[src/rtl/rx_fifo_if.sv]
// Router input port bundle: two-phase flit channel, switch side, routing table and status.
interface rx_fifo_if #(
  parameter int SIZE      = 8,
  parameter int PORT_BITS = 8
);
  logic                 ch_req;
  logic [SIZE-1:0]      ch_flit;
  logic                 ch_ack;
  logic                 sw_req;
  logic [PORT_BITS-1:0] sw_chnl;
  logic                 sw_gnt;
  logic                 buf_pop;
  logic [SIZE-1:0]      buf_data;
  logic [SIZE-2:0]      table_addr;
  logic [PORT_BITS-1:0] table_data;
  logic [15:0]          pkt_count;
  logic                 err;

  modport slave (
    input  ch_req, ch_flit, sw_gnt, buf_pop, table_data,
    output ch_ack, sw_req, sw_chnl, buf_data, table_addr, pkt_count, err
  );

  modport master (
    output ch_req, ch_flit, sw_gnt, buf_pop, table_data,
    input  ch_ack, sw_req, sw_chnl, buf_data, table_addr, pkt_count, err
  );
endinterface

[src/rtl/rx_fifo.sv]
// Router input port: receives flits on a two-phase channel, routes heads, buffers them in a
// circular FIFO and forwards whole packets to the switch (or counts and drops them in sink mode).
module rx_fifo #(
  parameter int ID           = 0,
  parameter int SUBID        = 0,
  parameter int SIZE         = 8,
  parameter int BUFF_BITS    = 4,
  parameter int PKT_FLITS    = 8,
  parameter int PORT_BITS    = 8,
  parameter int SINK_PACKETS = 0
) (
  input logic      clk,
  input logic      reset,
  rx_fifo_if.slave bus
);
  localparam int FLITS = 2**BUFF_BITS;
  localparam int CW    = $clog2(PKT_FLITS + 1);
  localparam logic [BUFF_BITS:0] FULL     = (BUFF_BITS+1)'(FLITS);
  localparam logic [CW-1:0]      PKT_N    = CW'(PKT_FLITS);
  localparam logic [CW-1:0]      PKT_LAST = CW'(PKT_FLITS - 1);
  localparam bit                 SINK     = (SINK_PACKETS != 0);

  if (PKT_FLITS < 2 || PKT_FLITS > FLITS) begin : g_bad_pkt
    $error("rx_fifo %0d.%0d: PKT_FLITS out of range", ID, SUBID);
  end

  typedef enum logic [1:0] {RX_IDLE, RX_LATCHED, RX_RC, RX_BUF} rx_state_e;
  typedef enum logic [1:0] {FW_IDLE, FW_REQ, FW_SEND} fw_state_e;

  rx_state_e            rx_q, rx_d;
  fw_state_e            fw_q, fw_d;
  logic                 ch_req_old_q;
  logic [SIZE-1:0]      flit_q, flit_d;
  logic                 ch_ack_q, ch_ack_d;
  logic [SIZE-2:0]      table_addr_q, table_addr_d;
  logic [CW-1:0]        flit_cnt_q, flit_cnt_d;
  logic [CW-1:0]        popped_q, popped_d;
  logic [BUFF_BITS-1:0] wr_ptr_q, rd_ptr_q;
  logic [BUFF_BITS:0]   count_q;
  logic [PORT_BITS-1:0] pq_q [2];
  logic                 pq_wr_q, pq_rd_q;
  logic [1:0]           pq_cnt_q;
  logic [1:0]           ready_cnt_q;
  logic                 sw_req_q, sw_req_d;
  logic [PORT_BITS-1:0] sw_chnl_q, sw_chnl_d;
  logic [15:0]          pkt_count_q;
  logic                 err_q;
  logic [SIZE-1:0]      mem_q [FLITS];

  logic                 req;
  logic                 fifo_push, pkt_rx_done, pq_push, pq_pop, fw_done, rx_err, fw_err;
  logic [BUFF_BITS:0]   pop_amt;

  assign req    = bus.ch_req ^ ch_req_old_q;
  assign pq_pop = SINK ? pkt_rx_done : fw_done;

  always_comb begin
    rx_d         = rx_q;
    flit_d       = flit_q;
    ch_ack_d     = ch_ack_q;
    table_addr_d = table_addr_q;
    flit_cnt_d   = flit_cnt_q;
    fifo_push    = 1'b0;
    pkt_rx_done  = 1'b0;
    pq_push      = 1'b0;
    rx_err       = 1'b0;
    unique case (rx_q)
      RX_IDLE: begin
        if (req) begin
          flit_d = bus.ch_flit;
          rx_d   = RX_LATCHED;
        end
      end
      RX_LATCHED: begin
        if (flit_cnt_q == '0 && flit_q[SIZE-1]) begin
          if (pq_cnt_q != 2'd2) begin
            table_addr_d = flit_q[SIZE-2:0];
            rx_d         = RX_RC;
          end
        end else if (flit_cnt_q == '0 || flit_q[SIZE-1]) begin
          // Misplaced head or orphan body: acknowledge and drop, packet in progress is kept.
          rx_err   = 1'b1;
          ch_ack_d = ~ch_ack_q;
          rx_d     = RX_IDLE;
        end else begin
          rx_d = RX_BUF;
        end
      end
      RX_RC: begin
        pq_push = 1'b1;
        rx_d    = RX_BUF;
      end
      RX_BUF: begin
        if (count_q != FULL) begin
          fifo_push = !SINK;
          ch_ack_d  = ~ch_ack_q;
          rx_d      = RX_IDLE;
          if (flit_cnt_q == PKT_LAST) begin
            flit_cnt_d  = '0;
            pkt_rx_done = 1'b1;
          end else begin
            flit_cnt_d = flit_cnt_q + 1'b1;
          end
        end
      end
      default: rx_d = RX_IDLE;
    endcase
  end

  always_comb begin
    fw_d      = fw_q;
    sw_req_d  = sw_req_q;
    sw_chnl_d = sw_chnl_q;
    popped_d  = popped_q;
    pop_amt   = '0;
    fw_done   = 1'b0;
    fw_err    = 1'b0;
    unique case (fw_q)
      FW_IDLE: begin
        if (!SINK && ready_cnt_q != 2'd0) begin
          sw_req_d  = 1'b1;
          sw_chnl_d = pq_q[pq_rd_q];
          fw_d      = FW_REQ;
        end
      end
      FW_REQ: begin
        if (bus.sw_gnt) begin
          sw_req_d = 1'b0;
          popped_d = '0;
          fw_d     = FW_SEND;
        end
      end
      FW_SEND: begin
        if (bus.sw_gnt) begin
          // Pops beyond the packet length would eat into the next packet.
          if (bus.buf_pop && count_q != '0 && popped_q != PKT_N) begin
            pop_amt  = (BUFF_BITS+1)'(1);
            popped_d = popped_q + 1'b1;
          end
        end else begin
          pop_amt  = (BUFF_BITS+1)'(PKT_N - popped_q);
          fw_err   = (popped_q != PKT_N);
          fw_done  = 1'b1;
          popped_d = '0;
          fw_d     = FW_IDLE;
        end
      end
      default: fw_d = FW_IDLE;
    endcase
  end

  always_ff @(posedge clk or negedge reset) begin
    if (!reset) begin
      rx_q         <= RX_IDLE;
      fw_q         <= FW_IDLE;
      ch_req_old_q <= 1'b0;
      flit_q       <= '0;
      ch_ack_q     <= 1'b0;
      table_addr_q <= '0;
      flit_cnt_q   <= '0;
      popped_q     <= '0;
      wr_ptr_q     <= '0;
      rd_ptr_q     <= '0;
      count_q      <= '0;
      pq_q[0]      <= '0;
      pq_q[1]      <= '0;
      pq_wr_q      <= 1'b0;
      pq_rd_q      <= 1'b0;
      pq_cnt_q     <= '0;
      ready_cnt_q  <= '0;
      sw_req_q     <= 1'b0;
      sw_chnl_q    <= '0;
      pkt_count_q  <= '0;
      err_q        <= 1'b0;
    end else begin
      rx_q         <= rx_d;
      fw_q         <= fw_d;
      ch_req_old_q <= bus.ch_req;
      flit_q       <= flit_d;
      ch_ack_q     <= ch_ack_d;
      table_addr_q <= table_addr_d;
      flit_cnt_q   <= flit_cnt_d;
      popped_q     <= popped_d;
      sw_req_q     <= sw_req_d;
      sw_chnl_q    <= sw_chnl_d;
      if (fifo_push) wr_ptr_q <= wr_ptr_q + 1'b1;
      rd_ptr_q <= rd_ptr_q + pop_amt[BUFF_BITS-1:0];
      count_q  <= count_q + (BUFF_BITS+1)'(fifo_push) - pop_amt;
      if (pq_push) begin
        pq_q[pq_wr_q] <= bus.table_data;
        pq_wr_q       <= ~pq_wr_q;
      end
      if (pq_pop) begin
        pq_rd_q     <= ~pq_rd_q;
        pkt_count_q <= pkt_count_q + 1'b1;
      end
      pq_cnt_q    <= pq_cnt_q + 2'(pq_push) - 2'(pq_pop);
      ready_cnt_q <= ready_cnt_q + 2'(pkt_rx_done && !SINK) - 2'(fw_done);
      if (rx_err || fw_err) err_q <= 1'b1;
    end
  end

  always_ff @(posedge clk) begin
    if (fifo_push) mem_q[wr_ptr_q] <= flit_q;
  end

  assign bus.ch_ack     = ch_ack_q;
  assign bus.sw_req     = sw_req_q;
  assign bus.sw_chnl    = sw_chnl_q;
  assign bus.buf_data   = mem_q[rd_ptr_q];
  assign bus.table_addr = table_addr_q;
  assign bus.pkt_count  = pkt_count_q;
  assign bus.err        = err_q;
endmodule
[src/flat_wrapper.sv]
// flat-port wrapper written by rule: the top's interface ports become plain ports
module rx_fifo_flat 
#(
  parameter int ID           = 0,
  parameter int SUBID        = 0,
  parameter int SIZE         = 8,
  parameter int BUFF_BITS    = 4,
  parameter int PKT_FLITS    = 8,
  parameter int PORT_BITS    = 8,
  parameter int SINK_PACKETS = 0
)
  (clk, reset, bus_ch_req, bus_ch_flit, bus_sw_gnt, bus_buf_pop, bus_table_data, bus_ch_ack, bus_sw_req, bus_sw_chnl, bus_buf_data, bus_table_addr, bus_pkt_count, bus_err);
  rx_fifo_if #(.SIZE(SIZE), .PORT_BITS(PORT_BITS)) bus_i ();
  input logic clk;
  input logic reset;
  input wire logic [$bits(bus_i.ch_req)-1:0] bus_ch_req;
  input wire logic [$bits(bus_i.ch_flit)-1:0] bus_ch_flit;
  input wire logic [$bits(bus_i.sw_gnt)-1:0] bus_sw_gnt;
  input wire logic [$bits(bus_i.buf_pop)-1:0] bus_buf_pop;
  input wire logic [$bits(bus_i.table_data)-1:0] bus_table_data;
  output wire logic [$bits(bus_i.ch_ack)-1:0] bus_ch_ack;
  output wire logic [$bits(bus_i.sw_req)-1:0] bus_sw_req;
  output wire logic [$bits(bus_i.sw_chnl)-1:0] bus_sw_chnl;
  output wire logic [$bits(bus_i.buf_data)-1:0] bus_buf_data;
  output wire logic [$bits(bus_i.table_addr)-1:0] bus_table_addr;
  output wire logic [$bits(bus_i.pkt_count)-1:0] bus_pkt_count;
  output wire logic [$bits(bus_i.err)-1:0] bus_err;
  assign bus_i.ch_req = bus_ch_req;
  assign bus_i.ch_flit = bus_ch_flit;
  assign bus_i.sw_gnt = bus_sw_gnt;
  assign bus_i.buf_pop = bus_buf_pop;
  assign bus_i.table_data = bus_table_data;
  assign bus_ch_ack = bus_i.ch_ack;
  assign bus_sw_req = bus_i.sw_req;
  assign bus_sw_chnl = bus_i.sw_chnl;
  assign bus_buf_data = bus_i.buf_data;
  assign bus_table_addr = bus_i.table_addr;
  assign bus_pkt_count = bus_i.pkt_count;
  assign bus_err = bus_i.err;
  rx_fifo #(.ID(ID), .SUBID(SUBID), .SIZE(SIZE), .BUFF_BITS(BUFF_BITS), .PKT_FLITS(PKT_FLITS), .PORT_BITS(PORT_BITS), .SINK_PACKETS(SINK_PACKETS)) u_core (.clk(clk), .reset(reset), .bus(bus_i));
endmodule
[config.mk]
export PLATFORM = asap7
export DESIGN_NAME = rx_fifo_flat
export DESIGN_NICKNAME = d
export VERILOG_FILES = /design/src/rtl/rx_fifo_if.sv /design/src/rtl/rx_fifo.sv /design/src/flat_wrapper.sv
export SDC_FILE = /design/constraint.sdc
export NUM_CORES = 1
export LEC_CHECK = 0
export ABC_CLOCK_PERIOD_IN_PS = 590
export BUFFER_PORTS_ARGS = -buffer_cell BUFx2_ASAP7_75t_R
export CAP_MARGIN = 20
export CORE_ASPECT_RATIO = 1.1
export CORE_MARGIN = 1
export CORE_UTILIZATION = 50
export CORNER = TC
export DETAILED_ROUTE_END_ITERATION = 12
export PLACE_DENSITY = 0.67
export REMOVE_ABC_BUFFERS = 1
export SETUP_SLACK_MARGIN = 40.0
export SLEW_MARGIN = 40
export SYNTH_ARGS = -nofsm -noshare
export SYNTH_HDL_FRONTEND = slang
export SYNTH_SLANG_ARGS = --single-unit
[constraint.sdc]
# times in ps, capacitances in fF
create_clock -name clk -period 590 [get_ports clk]
set_input_delay 59 -clock clk [delete_from_list [all_inputs] [get_ports clk]]
set_output_delay 59 -clock clk [all_outputs]
set_load 5 [all_outputs]
Yosys cells after proc, flatten, opt, wreduce, memory -nomap -nowiden. Memories as Yosys holds them, arrays and structs flattened. Index checks and enable logic that the tools add are counted.

Memories: 1. Memory bits (writable): 128. Word-level logic and storage cells: 130. Register bits after elaboration: 90.

Memories: u_core.mem_q (words 16, bits a word 8, read ports 1, clocked after memory_dff 0, write ports 1, line rx_fifo.sv:48) `logic [SIZE-1:0] mem_q [FLITS];`.

$lt $le $gt $ge: 3. Multiplexer cells: 46. Reductions and logical operators: 23. $add $sub $neg: 12. Bitwise logic cells: 6. Eq/ne operators: 18.

Operators with widths (count): $mux 8 (4); $mux 1 (21); $add 16x1->16 const B (1); $bwmux 16 (1); $mux 2 (8); $mux 4 (4); $reduce_and 3->1 (5); $add 4x1->4 const B (3); $mux 5 (2); $demux 8 s1 (1); $ne 2x1->1 const B (4); $ne 2x2->1 const B (4); $pmux 2 s4 (1); $pmux 4 s2 (1); $reduce_bool 2->1 (4); $eq 2x2->1 const B (3); $pmux 2 s3 (1); $reduce_and 2->1 (3); $add 5x1->5 (1); $ne 5x5->1 const B (1); $reduce_bool 5->1 (1); $sub 4x4->5 const A (1); $sub 5x5->5 (1); $add 2x1->2 (2); other kinds (18) (30).

Longest topological paths before layout.
Depth in word-level cells: 7. Depth in mapped cells: 14.

Worst setup path before layout. No wires, ideal clock.

Path type: register -> register. From: reg u_core.popped_q[0]. To: reg u_core.count_q[4]. Clock period less this slack: 505.3 ps. Required time: 571.2 ps. Cell stages (with the launch flop): 15. Path slack: 84.7 ps. Library setup time: 18.8 ps. Data arrival time: 486.5 ps. Path through: DFFASRHQNx1 -> BUFx2 -> AND3x1 -> AO221x1 -> AO21x1 -> AOI21x1 -> XNOR2x2 -> AND2x2 -> FAx1 -> MAJx2 -> OR2x2 -> OA31x2 -> AO211x2 -> OA221x2 -> XNOR2x2.

Cells in the longest elaborated chain, start to end: 6. Elaborated cells on any way between the ends: 7.

RTL lines: start, declared (line rx_fifo.sv:37) `logic [CW-1:0] popped_q, popped_d;`; start signal, assigned (line rx_fifo.sv:183) `popped_q <= popped_d;`; parallel branches: the longest is 3 deep, another holds $sub 4x4->5; $mux 5 (*) (line rx_fifo.sv:134) `if (bus.sw_gnt) begin`; $mux 5 (*) (line rx_fifo.sv:118) `unique case (fw_q)`; $sub 5x5->5 (*) (line rx_fifo.sv:188) `count_q <= count_q + (BUFF_BITS+1)'(fifo_push) - pop_amt;`; end signal, assigned (line rx_fifo.sv:188); end, declared (line rx_fifo.sv:39) `logic [BUFF_BITS:0] count_q;`.

Mark *: on every way between the ends. A chain may end at the register's enable or synchronous reset.

Final worst setup path.
From: reg u_core.count_q[2]. To: reg u_core.count_q[4].

Cells in the longest elaborated chain, start to end: 7. Elaborated cells on any way between the ends: 11.

RTL lines (line): parallel branches: the longest is 6 deep, another holds $add 5x1->5; $sub 5x5->5 (*) (rx_fifo.sv:188).

Marks and branches as above.

==> results.md <==
* Status: finished clean
* Ratio of cells with drive above 1 in the final layout at ~29%
* CP startpoint kind: flop
* Total vias in the final route at about 10000
* HP Start: bus_ch_flit[1]
* Starting Density at 50.81%
* Routability Congestion at 0.5534
* PD cells at 13200 nW/um^2
* Chip height at ~21 um
* Cts hold-fix bufs at 39
* CTS tree: done
* Wire length per cell at ~2.1 um
* Dpl hpwl at between 2000 and 2500 um
* Clock Sinks at 218
* Nets at between 1000 and 1500
* LEAKAGE at roughly 130 nW
* Post-Layout Cell Count at around 1500
* ANT nets after route at 0
* Max Clock Skew at between 9 and 10 ps
* Filler instances at between 1500 and 2000
* Dpl cell area at ~170 sq um
* Cell area after synthesis at roughly 160 sq um
* Slowest-stage cell, CP: DFFASRHQNx1
* Dpl ws at around 69 ps
* CTS max path bufs at 3
* Via-per-instance ratio at between 7 and 8
* Top delay family on crit path: compound AO/OA/AOI/OAI gates
* Global-route usage over all layers at a little under a tenth
* Post-synthesis cell count at roughly 1100
* Synth-to-layout area growth at 11.69%
* Worst path buffer plus inverter count at 0
* Buffers added on ports at 62
* CP Max Fanout at 5
* Worst hold path type: in -> reg
* GRT overflow at 0
* M3 WL post-DR at ~1600 um
* RSZ-0062 raised after global routing: false
* Tightest Pin Transition at around 190 ps
* Area share of the largest cell type after synthesis at a little under a quarter
* Synth area leader: DFFHQNx1
* Stages on worst setup path at 13
* Worst flop-to-flop path endpoint: u_core.count_q[4]
* Worst Reg2Reg Path Length in Cells at 13
* Fraction of the mapped netlist area in compound gates at 21.67%
* Setup slack, reg-to-reg at around 66 ps
* Inserted Clock Buffers at 27
* Minimum clock period at 524.1 ps
* Synthesis warning total at 1
* ANT cells at 0
* Row cnt at between 60 and 70
* DRT iter0 DRCs at 291
* IO Pins at 63
* First-pass GRT wire length at slightly below 5000 um
* Setup crit end kind: flop
* Critical setup path kind: reg -> reg
* Peak per-stage delay on the critical path at approximately 73 ps
* Final Hold Vio Count at 0
* Worst setup margin at around 66 ps
* Relative slew slack at between 40% and 50%
* FMAX at between 1.5 and 2 GHz
* Register area share after synthesis at around 45%
* Setup violators final at 0
* VDD IR max at between 4000 and 5000 uV
* Max-cap violations at 0
* Simple-Gate Fraction of Synth Area at between 20% and 30%
* # resized after CTS at 0
* Total power at roughly 2.3 mW
* Post-CTS setup buffer count at 0
* Root Buffer Master: BUFx4
* CP Data Arrival Time at approximately 600 ps
* Hold Crit Endpoint: u_core.flit_q[1]
* Hold path depth at 4
* Final worst path period share at approximately nine tenths
* Dpl cells at between 1000 and 1500
* Routed Wire Length at between 3000 and 4000 um
* Number of global-route vias before repair at ~9600
* Core area at between 300 and 400 sq um
* Die area at a little under 400 sq um
* M2 wire length at approximately 1200 um
* Final hold slack at roughly 12 ps
* Worst-skew pair later-pin latency at between 100 and 150 ps
* Drc violations at 0
* Die width at around 19 um
* CP Cell Sequence: AND4x1 > AO221x1 > AO21x1 > AOI21x1 > XNOR2x2 > AND2x2 > FAx1 > MAJx2 > OR2x2 > OA31x2 > AO211x2 > OA221x2 > XNOR2x2
* Largest family of logic cells by synthesized area: compound AO/OA/AOI/OAI gates
* Yosys cell types at 34
* Worst-path clk slew at ~16 ps
* Design Area, Final at between 150 and 200 sq um
* Drt pass-1 iters at 4
* Largest net degree at the start of global routing at 65
* Worst Path Required at roughly 670 ps
* CP most frequent cell: XNOR2x2
* Mean Syn Cell Area at about 0.14 sq um
* Adder-cell share of the synthesized area at less than 1%
* Seq cells post-synth at 218
* WL M4 at 208 um
* R2r startpoint: u_core.count_q[2]
* XOR/XNOR share of the synthesized area at roughly 4.3%
* Top post-synthesis cells by area: DFFHQNx1 (24%), DFFASRHQNx1 (22%), AOI21x1 (8.1%), AND3x1 (7.1%), NAND2x1 (6.1%)
* Final Slew Violations at 0
* Depth of the CTS H-tree at 1
==> cell families after synthesis <==
family | Yosys count
compound gates | 312
xor+xnor | 42
fa+ha+maj | 5
buf+inv | 206
flops | 218
other cells | 1
simple gates | 365
==> worst max-delay path by stage <==
stage | startpoint | endpoint
after global routing | u_core.count_q[3] | u_core.count_q[4]
after floorplan | u_core.rd_ptr_q[0] | bus_buf_data[7]
after detailed placement | u_core.count_q[3] | u_core.count_q[4]
after global placement | u_core.count_q[3] | u_core.count_q[4]
final | u_core.count_q[2] | u_core.count_q[4]
after CTS | u_core.count_q[2] | u_core.count_q[4]
==> cell type report <==
cell class	instances	area [sq um]	area share, %
multi-input cells	724	74.17	42.25
flip-flops and latches	218	71.44	40.70
repair buffers	128	10.45	5.955
clock buffers	45	5.934	3.380
inverters	121	5.322	3.032
well taps	136	3.966	2.259
tie cells	90	3.937	2.243
clock inverters	4	0.3208	0.1827
==> placed cells by master (no fill, tap or decap), types with 2 or more instances in the layout <==
cell type / Yosys / routed
BUFx8: 0 / 24
OR5x1: 3 / 3
AND4x1: 4 / 4
DFFHQNx1: 128 / 128
BUFx4: 0 / 4
OA211x2: 59 / 59
BUFx3: 1 / 17
AND2x2: 30 / 30
INVx2: 1 / 2
OR3x1: 27 / 27
INVx1: 120 / 121
AOI21x1: 109 / 109
BUFx6f: 0 / 3
INVx6: 0 / 2
XOR2x2: 3 / 3
AND3x1: 128 / 128
BUFx2: 84 / 116
TIEHIx1: 1 / 90
NAND2x1: 109 / 109
FAx1: 4 / 4
NOR2x1: 33 / 33
OA21x2: 51 / 51
OAI21x1: 12 / 12
OR2x2: 21 / 21
BUFx4f: 0 / 7
AO221x1: 3 / 3
XNOR2x2: 38 / 38
OR4x1: 6 / 6
AO21x1: 73 / 73
DFFASRHQNx1: 90 / 90
AOI211x1: 2 / 2
NOR3x1: 2 / 2
==> metal layers <==
layer	global-route usage, %	share of wire (%)
M2	22.15	39
M3	20.11	52
M4	1.606	6.8
M5	1.672	2.1
M6	0	0
M7	0	0
==> synth_stat cells, drive strengths merged <==
library cell / count
BUF: 85
AO21: 73
OA31: 1
INV: 121
OR3: 27
AND5: 1
OA211: 59
AND2: 30
DFFASRHQN: 90
TIEHI: 1
MAJ: 1
AOI211: 2
AOI21: 109
AO221: 3
OR4: 6
NAND3: 1
NOR3: 2
XNOR2: 39
NOR2: 33
FA: 4
AND4: 4
AND3: 128
AO211: 1
DFFHQN: 128
OR5: 3
OR2: 21
NAND2: 109
OAI21: 12
XOR2: 3
OA21: 51
OA221: 1
==> worst min-delay path: cells and delay by family <==
| family | cells | cell delay, ps |
|---|---|---|
| buffers and inverters | 3 | 49 |
| AO/OA/AOI/OAI | 1 | 19 |
==> where the power goes <==
part | internal (mW) | leakage (nW) | switching (mW)
registers | 0.732 | 44.3 | 0.171
clock network | 0.182 | 7.86 | 0.157
logic | 0.519 | 81.8 | 0.555
==> sequential cells by signal (all words and copies together), names as in the netlist, 5 cells and up <==
name and count:
u_core.bus.table_addr 7, u_core.bus.sw_chnl 8, u_core.bus.pkt_count 16, u_core.flit_q 8, u_core.pq_q 16, u_core.count_q 5
u_core.mem_q 128
==> metrics by stage <==
step                util [%]  TNS, ps
floorplan                  -   -992.9
global placement       53.20        0
detailed placement     53.37        0
CTS                    56.31        0
global route           56.75        0
finish                 56.75        0
(Power assumes the default switching activity.)
